$ cat src/rtl/gb_bus_pkg.sv
// Shared Game Boy bus definitions: DMA FSM states, register and memory-map constants.
// Used by the bus arbiter, the OAM DMA engine and later bus devices (HRAM range).
package gb_bus_pkg;

    typedef enum logic [1:0] {
        DMA_IDLE  = 2'd0,
        DMA_SETUP = 2'd1,
        DMA_READ  = 2'd2,
        DMA_WRITE = 2'd3
    } dma_state_e;

    localparam logic [1:0] ST_IDLE  = DMA_IDLE;
    localparam logic [1:0] ST_SETUP = DMA_SETUP;
    localparam logic [1:0] ST_READ  = DMA_READ;
    localparam logic [1:0] ST_WRITE = DMA_WRITE;

    localparam logic [15:0] DMA_REG_ADDR = 16'hFF46;
    localparam logic [15:0] OAM_BASE     = 16'hFE00;
    localparam int          OAM_SIZE     = 160;

    localparam logic [15:0] HRAM_BASE    = 16'hFF80;
    localparam logic [15:0] HRAM_LAST    = 16'hFFFE;

endpackage

$ cat src/rtl/oam_dma_engine.sv
// OAM DMA engine: FSM, byte index, source page and read-data hold; issues the DMA-side bus request.
// Latency: trigger at edge N -> SETUP in N+1, first READ in N+2, then 2 cycles per byte.
// Backpressure: none; the engine owns the bus while busy and a new trigger restarts it.
module oam_dma_engine
    import gb_bus_pkg::*;
#(
    parameter int          DMA_LENGTH = OAM_SIZE,
    parameter logic [15:0] DMA_DEST   = OAM_BASE
) (
    input  logic        clock,
    input  logic        reset,
    input  logic        trigger,
    input  logic [7:0]  trigger_page,
    input  logic [7:0]  bus_rdata,
    output logic        busy,
    output logic [7:0]  src_page,
    output logic [15:0] dma_address,
    output logic        dma_nread,
    output logic        dma_nwrite,
    output logic [7:0]  dma_wdata,
    output logic        dma_wdata_oe
);

    logic [1:0] state;
    logic [7:0] index;
    logic [7:0] data_hold;
    logic       last_byte;

    // Compared one bit wider so a full 256-byte length would still terminate.
    assign last_byte = (({1'b0, index} + 9'd1) == 9'(DMA_LENGTH));

    always_ff @(posedge clock) begin
        if (reset) begin
            state     <= ST_IDLE;
            index     <= 8'd0;
            src_page  <= 8'd0;
            data_hold <= 8'd0;
        end else if (trigger) begin
            state    <= ST_SETUP;
            index    <= 8'd0;
            src_page <= trigger_page;
        end else begin
            case (state)
                ST_SETUP: state <= ST_READ;
                ST_READ: begin
                    data_hold <= bus_rdata;
                    state     <= ST_WRITE;
                end
                ST_WRITE: begin
                    index <= index + 8'd1;
                    state <= last_byte ? ST_IDLE : ST_READ;
                end
                default: state <= ST_IDLE;
            endcase
        end
    end

    always_comb begin
        dma_address  = {src_page, 8'h00} + {8'h00, index};
        dma_nread    = 1'b1;
        dma_nwrite   = 1'b1;
        dma_wdata    = data_hold;
        dma_wdata_oe = 1'b0;
        case (state)
            ST_READ:  dma_nread = 1'b0;
            ST_WRITE: begin
                dma_address  = DMA_DEST + {8'h00, index};
                dma_nwrite   = 1'b0;
                dma_wdata_oe = 1'b1;
            end
            default: ;
        endcase
    end

    assign busy = (state != ST_IDLE);

endmodule

$ cat src/rtl/bus_dma_arbiter.sv
// Shared-bus arbiter between the CPU and the OAM DMA engine; optional macro BUS_DMA_REG_READBACK_EN.
// Latency: CPU path is combinational in IDLE; during DMA all bus outputs come from engine registers.
// Backpressure: cpu_blocked high while DMA runs; CPU reads return 8'hFF and CPU writes are dropped.
module bus_dma_arbiter #(
    parameter int          DMA_LENGTH   = gb_bus_pkg::OAM_SIZE,
    parameter logic [15:0] DMA_DEST     = gb_bus_pkg::OAM_BASE,
    parameter logic [15:0] DMA_REG_ADDR = gb_bus_pkg::DMA_REG_ADDR
) (
    input  logic        clock,
    input  logic        reset,
    input  logic [15:0] cpu_address,
    input  logic        cpu_nread,
    input  logic        cpu_nwrite,
    input  logic [7:0]  cpu_wdata,
    output logic [7:0]  cpu_rdata,
    output logic        cpu_blocked,
    output logic [15:0] address_bus,
    output logic        nread,
    output logic        nwrite,
    output logic        nsel,
    input  logic [7:0]  bus_rdata,
    output logic [7:0]  bus_wdata,
    output logic        bus_wdata_oe
);

    import gb_bus_pkg::*;

    logic        reg_hit;
    logic        trigger;
    logic        readback_rd;
    logic        busy;
    logic [7:0]  src_page;
    logic [15:0] dma_address;
    logic        dma_nread;
    logic        dma_nwrite;
    logic [7:0]  dma_wdata;
    logic        dma_wdata_oe;

    assign reg_hit = (cpu_address == DMA_REG_ADDR);
    // Trigger writes are honoured in every state, which is what makes mid-transfer restart work.
    assign trigger = reg_hit & ~cpu_nwrite;

`ifdef BUS_DMA_REG_READBACK_EN
    assign readback_rd = reg_hit & ~cpu_nread;
`else
    assign readback_rd = 1'b0;
`endif

    oam_dma_engine #(
        .DMA_LENGTH (DMA_LENGTH),
        .DMA_DEST   (DMA_DEST)
    ) u_engine (
        .clock        (clock),
        .reset        (reset),
        .trigger      (trigger),
        .trigger_page (cpu_wdata),
        .bus_rdata    (bus_rdata),
        .busy         (busy),
        .src_page     (src_page),
        .dma_address  (dma_address),
        .dma_nread    (dma_nread),
        .dma_nwrite   (dma_nwrite),
        .dma_wdata    (dma_wdata),
        .dma_wdata_oe (dma_wdata_oe)
    );

    always_comb begin
        if (busy) begin
            address_bus  = dma_address;
            nread        = dma_nread;
            nwrite       = dma_nwrite;
            bus_wdata    = dma_wdata;
            bus_wdata_oe = dma_wdata_oe;
            cpu_rdata    = readback_rd ? src_page : 8'hFF;
        end else begin
            address_bus  = cpu_address;
            nread        = cpu_nread | readback_rd;
            nwrite       = cpu_nwrite;
            bus_wdata    = cpu_wdata;
            bus_wdata_oe = ~cpu_nwrite;
            cpu_rdata    = readback_rd ? src_page : bus_rdata;
        end
    end

    assign nsel        = nread & nwrite;
    assign cpu_blocked = busy;

endmodule
$ cat config.mk
export PLATFORM = ihp-sg13g2
export DESIGN_NAME = bus_dma_arbiter
export DESIGN_NICKNAME = d
export VERILOG_FILES = /design/src/rtl/gb_bus_pkg.sv /design/src/rtl/oam_dma_engine.sv /design/src/rtl/bus_dma_arbiter.sv
export SDC_FILE = /design/constraint.sdc
export NUM_CORES = 1
export LEC_CHECK = 0
export BUFFER_PORTS_ARGS = -buffer_cell sg13g2_buf_2
export CAP_MARGIN = 40
export CORE_ASPECT_RATIO = 0.75
export CORE_MARGIN = 25
export CORE_UTILIZATION = 30
export DETAILED_ROUTE_END_ITERATION = 16
export PLACE_DENSITY_LB_ADDON = 0.08
export SLEW_MARGIN = 20
export SYNTH_ARGS = -nofsm -noshare
export SYNTH_HDL_FRONTEND = slang
export SYNTH_SLANG_ARGS = --single-unit
$ cat constraint.sdc
create_clock -name clock -period 1.03 [get_ports clock]
set_input_delay 0.1545 -clock clock [delete_from_list [all_inputs] [get_ports clock]]
set_output_delay 0.1545 -clock clock [all_outputs]
set_load 0.05 [all_outputs]
==> results of run 1 <==
## cell families after synthesis
kind of cell | count (synthesis) | synth area share
flops | 26 | 0.378
mux | 23 | 0.124
other cells | 1 | 0.00216
buf+inv | 36 | 0.0754
xor+xnor | 9 | 0.0388
compound gates | 37 | 0.105
simple gates | 97 | 0.276
## registers in the layout, summed over array words and instances (netlist names)
name,cells
u_engine.index,8
u_engine.dma_wdata,8
u_engine.src_page,8
u_engine.state,2
## worst register-to-register path: stages, from the launching register on
cell      delay [ns]
dfrbpq_2        0.22
buf_1           0.09
buf_8           0.08
and4_2          0.20
buf_8           0.09
nand3_1         0.09
xor2_1          0.11
nor2_1          0.06
## metrics by stage
step,hold slack [ns],total power [uW],setup WS [ns],setup TNS [ns]
floorplan,0.266,1580,-0.302,-0.630
global placement,0.292,1730,-0.0561,-0.506
detailed placement,0.297,1740,-0.0686,-0.963
CTS,0.133,2200,-0.124,-3.89
global route,0.130,2300,-0.178,-6.91
finish,0.141,2220,-0.121,-3.16
## cell usage after synthesis
library cell	count	area share
a21o_1	1	0.0038
a21oi_1	17	0.046
a22oi_1	8	0.026
and2_1	2	0.0054
and3_1	8	0.030
and4_1	6	0.026
buf_1	6	0.013
buf_2	8	0.022
buf_4	2	0.0086
dfrbpq_1	26	0.38
inv_1	20	0.032
mux2_1	23	0.12
nand2_1	5	0.011
nand2b_1	25	0.067
nand3_1	12	0.032
nand4_1	3	0.0097
nor2_1	17	0.037
nor2b_1	6	0.016
nor2b_2	1	0.0038
nor3_1	2	0.0054
nor4_1	9	0.029
o21ai_1	11	0.030
or3_1	1	0.0038
tiehi	1	0.0022
xnor2_1	3	0.013
xor2_1	6	0.026
## where the power goes
group          switching [uW]  total, uW  internal [uW]
combinational             239        425            187
clock                     238        435            197
sequential             0.0113       1360           1360
total                     477       2220           1740
## what timing repair did
item	in CTS	in global routing
endpoints found under the setup margin	35	51
hold endpoints to repair	0	0
setup buffers	5	14
gates resized for setup	38	43
pin swaps	4	11
## final cells by class
class	count	area, um2	share of cell area
clock inverters	2	10.9	0.00207
clock buffers	6	79.8	0.0152
tie cells	26	189	0.0358
repair buffers	132	1710	0.326
flip-flops and latches	26	1280	0.243
multi-input cells	166	1860	0.354
inverters	20	129	0.0245
## worst paths after layout
kind | depth (start not counted) | slack (ns) | endpoint | from
min | 3 | 0.14 | u_engine.src_page[0] | cpu_wdata[0]
min reg2reg | 2 | 0.31 | u_engine.src_page[1] | u_engine.src_page[1]
max | 5 | -0.12 | address_bus[14] | u_engine.state[0]
max reg2reg | 7 | -0.04 | u_engine.index[4] | u_engine.state[0]
## per-layer routing
layer,routed length (um),up-vias,share of wire,GRT usage
Metal1,-,1079,-,-
Metal2,4790,844,0.51,0.112
Metal3,4610,16,0.49,0.0927
Metal4,49,0,0.0052,0
Metal5,0,-,0,0
==> results.py, run 1 <==
metrics = {
    "status": {
        "status": "finished, violations left",
        "violations": "negative setup slack",
    },
    "die": {
        "fp.dieH_um": 142,
        "tap_cells": 0,
        "initial_core_util": 0.319,
        "coreArea_um2": 10600,
        "die_w_um": 172,
        "die_area_um2": 24400,
        "num_rows": 23,
        "ios": 73,
    },
    "setup_path": {
        "worst-path-buf-inv": 3,
        "crit_top_cell": "buf_2",
        "crit_path_max_incr_delay_ns": 0.22,
        "crit_required_ns": 0.88,
        "start_kind": "register",
        "path_class": "reg -> out",
        "end_kind": "output port",
        "path_cells": "buf_2 -> xor2_1 -> buf_2 -> a22oi_1 -> buf_4",
        "cp_slowest_cell": "dfrbpq_2",
        "path_max_fanout": 7,
        "cp_top_family": "buffers and inverters",
        "critPathArrivalTime_ns": 1.00,
    },
    "finish": {
        "postLayoutCellArea_um2": 5260,
        "fill_cells": 661,
        "layout_common_cells": "buf_2, buf_1, buf_4",
        "layout_commonest_cell": "buf_2",
        "drive_gt1_frac": 0.312,
        "area_growth_pct": 56.3,
        "fin_util": 0.499,
        "nets": 413,
        "antenna_cells": 0,
        "instances_no_fill": 378,
    },
    "sta": {
        "worst_slew_pin_slew_ns": 0.190,
        "drv_fanout": 0,
        "min_period_ns": 1.15,
        "finalWorstSetupSlack_ns": -0.121,
        "relSlewSlack": 0.924,
        "rsz0062_at_grt": "yes",
        "hold_violations": 0,
        "final-setup-viol-count": 48,
        "max_clock_freq_mhz": 869,
        "layout_worst_path_cycle_share": 1.12,
        "skew_ns": 0.00739,
        "maxSlewViolCount": 0,
    },
    "clock_tree": {
        "htreeDepth": 2,
        "root_buffer": "buf_4",
        "cts_hold_buffers": 0,
        "cts_tree": "done",
        "clkTransAtPathRegs_ns": 0.06,
        "clock_path_buffers": 2,
        "clk_latency_ns": 0.20,
        "cts.sinks": 26,
        "numCtsBuffers": 5,
    },
    "job": {
        "drv_cap": 0,
    },
    "global_routing": {
        "grt_pass1_wl_um": 13800,
        "grt_max_degree": 9,
        "grt_pass1_vias": 2116,
        "grt_usage": 0.0508,
        "antenna_found_initial": 0,
        "grt_overflow": 0,
    },
    "synth": {
        "yosys_warnings": 1,
        "syn_area_per_cell_um2": 14.7,
        "synth-seq-cells": 26,
        "yosysUniqueCellTypes": 26,
        "yosysSeqAreaShare": 0.378,
        "synthesis.area_um2": 3370,
        "synthCells": 229,
    },
    "routing": {
        "num_vias": 1939,
        "wirelength_um": 9450,
        "drc_errors": 0,
        "vias_per_cell": 5.13,
        "wl_per_cell_um": 25.0,
        "first_iter_violations": 70,
        "antenna_left": 0,
        "drt_first_pass_iters": 4,
    },
    "placed_design": {
        "numPortBuffers": 72,
        "dpl-instance-area_um2": 4510,
        "finalWeightedCongestion": 0.530,
        "dp.cells": 352,
        "dp_hpwl_um": 7670,
    },
    "power": {
        "p_leak_uw": 0.363,
        "power.density_nw_per_um2": 422,
        "ir_worst_vdd_uv": 6370,
    },
    "min_path": {
        "hp-class": "in -> reg",
    },
}
(Power assumes the default switching activity.)
==> inputs of run 2 (changes only) <==
Settings changed: CELL_PAD_IN_SITES_DETAIL_PLACEMENT from default to 0, CELL_PAD_IN_SITES_GLOBAL_PLACEMENT from default to 2.
==> run 2 against run 1 <==
The flow still finishes with violations (negative setup slack); die area is the same; wire length down 0.71%; register-to-register slack gained 0.06 ns; fmax up 1.6%; clock power fell by 1%; critical path type unchanged; critical endpoint is now address_bus[3]; largest cell class unchanged; highest routed layer unchanged.
==> results.py, run 2 (synthesis results as in run 1) <==
metrics = {
    "status": {
        "status": "finished, violations left",
        "violations": "negative setup slack",
    },
    "placed_design": {
        "finalWeightedCongestion": 0.521,
        "numPortBuffers": 72,
        "pre_cts_ws_ns": -0.106,
        "dp_hpwl_um": 7750,
        "dp.cells": 355,
    },
    "routing": {
        "wl_metal2_um": 4860,
        "dr_wl_metal3_um": 4470,
        "num_vias": 1960,
        "drc_errors": 0,
        "antenna_left": 0,
        "drt_first_pass_iters": 4,
        "first_iter_violations": 69,
        "route.metal4.wl_um": 59,
        "wirelength_um": 9380,
        "wl_per_cell_um": 25.0,
        "vias_per_cell": 5.23,
    },
    "sta": {
        "max_clock_freq_mhz": 883,
        "drv_fanout": 0,
        "layout_worst_path_cycle_share": 1.10,
        "final-setup-viol-count": 33,
        "worst_slew_pin_slew_ns": 0.175,
        "finalWorstSetupSlack_ns": -0.103,
        "maxSlewViolCount": 0,
        "rsz0062_at_grt": "yes",
        "fin_hold_ws_ns": 0.146,
        "min_period_ns": 1.13,
        "hold_violations": 0,
        "relSlewSlack": 0.930,
        "skew_ns": 0.00382,
    },
    "finish": {
        "fill_cells": 656,
        "instances_no_fill": 375,
        "area_growth_pct": 57.8,
        "fin_util": 0.503,
        "multi_input_area_um2": 1860,
        "antenna_cells": 0,
        "layout_common_cells": "buf_2, buf_1, buf_8",
        "layout_commonest_cell": "buf_2",
        "seq_area_um2": 1280,
        "drive_gt1_frac": 0.301,
        "nets": 410,
    },
    "power": {
        "p_switching_uw": 470,
        "power.density_nw_per_um2": 418,
        "clockPowerShare": 0.193,
        "power_frac_comb": 0.195,
        "p_leak_uw": 0.364,
        "intPower_uw": 1750,
        "seq_power_share": 0.612,
        "power_uw": 2220,
        "ir_worst_vdd_uv": 5350,
        "swShare": 0.212,
    },
    "setup_path": {
        "path_max_fanout": 8,
        "critPathArrivalTime_ns": 0.98,
        "r2r_slack_ns": 0.02,
        "cp_slowest_cell": "dfrbpq_2",
        "crit_path_max_incr_delay_ns": 0.21,
        "path_class": "reg -> out",
        "worst-path-buf-inv": 3,
        "start_kind": "register",
        "end_kind": "output port",
        "crit_required_ns": 0.88,
        "cp_top_family": "buffers and inverters",
        "path_cells": "nor2_2 -> buf_8 -> buf_16 -> mux2_1 -> buf_4",
    },
    "global_routing": {
        "grt_pass1_vias": 2120,
        "grt_overflow": 0,
        "grt_pass1_wl_um": 14100,
        "antenna_found_initial": 0,
        "grt_max_degree": 9,
        "grt_usage": 0.0516,
    },
    "die": {
        "die_w_um": 172,
        "ios": 73,
        "fp.dieH_um": 142,
        "num_rows": 23,
        "die_area_um2": 24400,
        "coreArea_um2": 10600,
        "initial_core_util": 0.319,
        "tap_cells": 0,
    },
    "clock_tree": {
        "numCtsBuffers": 5,
        "cts_tree": "done",
        "clk_latency_ns": 0.20,
        "root_buffer": "buf_4",
        "clkTransAtPathRegs_ns": 0.05,
        "htreeDepth": 2,
        "cts.sinks": 26,
        "clock_path_buffers": 2,
    },
    "job": {
        "drv_cap": 0,
    },
    "min_path": {
        "hp-class": "in -> reg",
    },
}
-- run 2: cell count changes in the layout (fill, tap and decap cells not counted) --
cell / before / now
buf_2: 49 / 44
inv_1: 19 / 20
inv_4: 1 / 0
buf_16: 2 / 4
buf_8: 26 / 28
buf_4: 28 / 25
buf_1: 33 / 34
-- run 2: what timing repair did --
item,CTS,global route
setup buffers,10,5
hold endpoints to repair,0,0
endpoints found under the setup margin,35,48
hold buffers,0,0
resized for setup,59,19
pin swaps,10,8
-- run 2: path summary, 6_finish.rpt --
check / from / to / cells past startpoint
setup / recovery: u_engine.state[0] / address_bus[3] / 5
hold / removal: cpu_wdata[0] / u_engine.src_page[0] / 3
setup reg to reg: u_engine.state[0] / u_engine.index[5] / 6
hold reg to reg: u_engine.src_page[3] / u_engine.src_page[3] / 2
-- run 2: layout make-up --
cell class                 count  area share
clock buffer                   6      0.0150
clock inverter                 2     0.00205
inverter                      20      0.0232
multi-input combinational    166       0.351
sequential                    26       0.240
tie                           26      0.0355
timing repair buffer         129       0.333
-- run 2: per-layer routing --
metal / vias to the layer above / GRT usage / part of all wire
Metal5: - / 0 / 0
Metal4: 0 / 0 / 0.0063
Metal3: 12 / 0.0887 / 0.48
Metal2: 878 / 0.121 / 0.52
Metal1: 1070 / - / -
-- run 2: tightest hold or removal path, delay by kind of cell --
kind	cells	cell delay, ns
compound gates	1	0.05
simple gates	1	0.04
buf+inv	1	0.06
-- run 2: metrics by stage --
stage               cell area [um2]  TNS, ns
floorplan                      3590   -0.630
global placement               4580    -1.14
detailed placement             4580    -1.68
CTS                            5140    -3.27
global route                   5310    -5.35
finish                         5310    -2.62
-- run 2: power groups by stage --
stage	Clock (uW)	Sequential [uW]	Combinational [uW]
finish	429	1360	432
global placement	0	1380	358
detailed placement	0	1380	359
global route	501	1350	461
floorplan	0	1380	200
CTS	457	1360	423
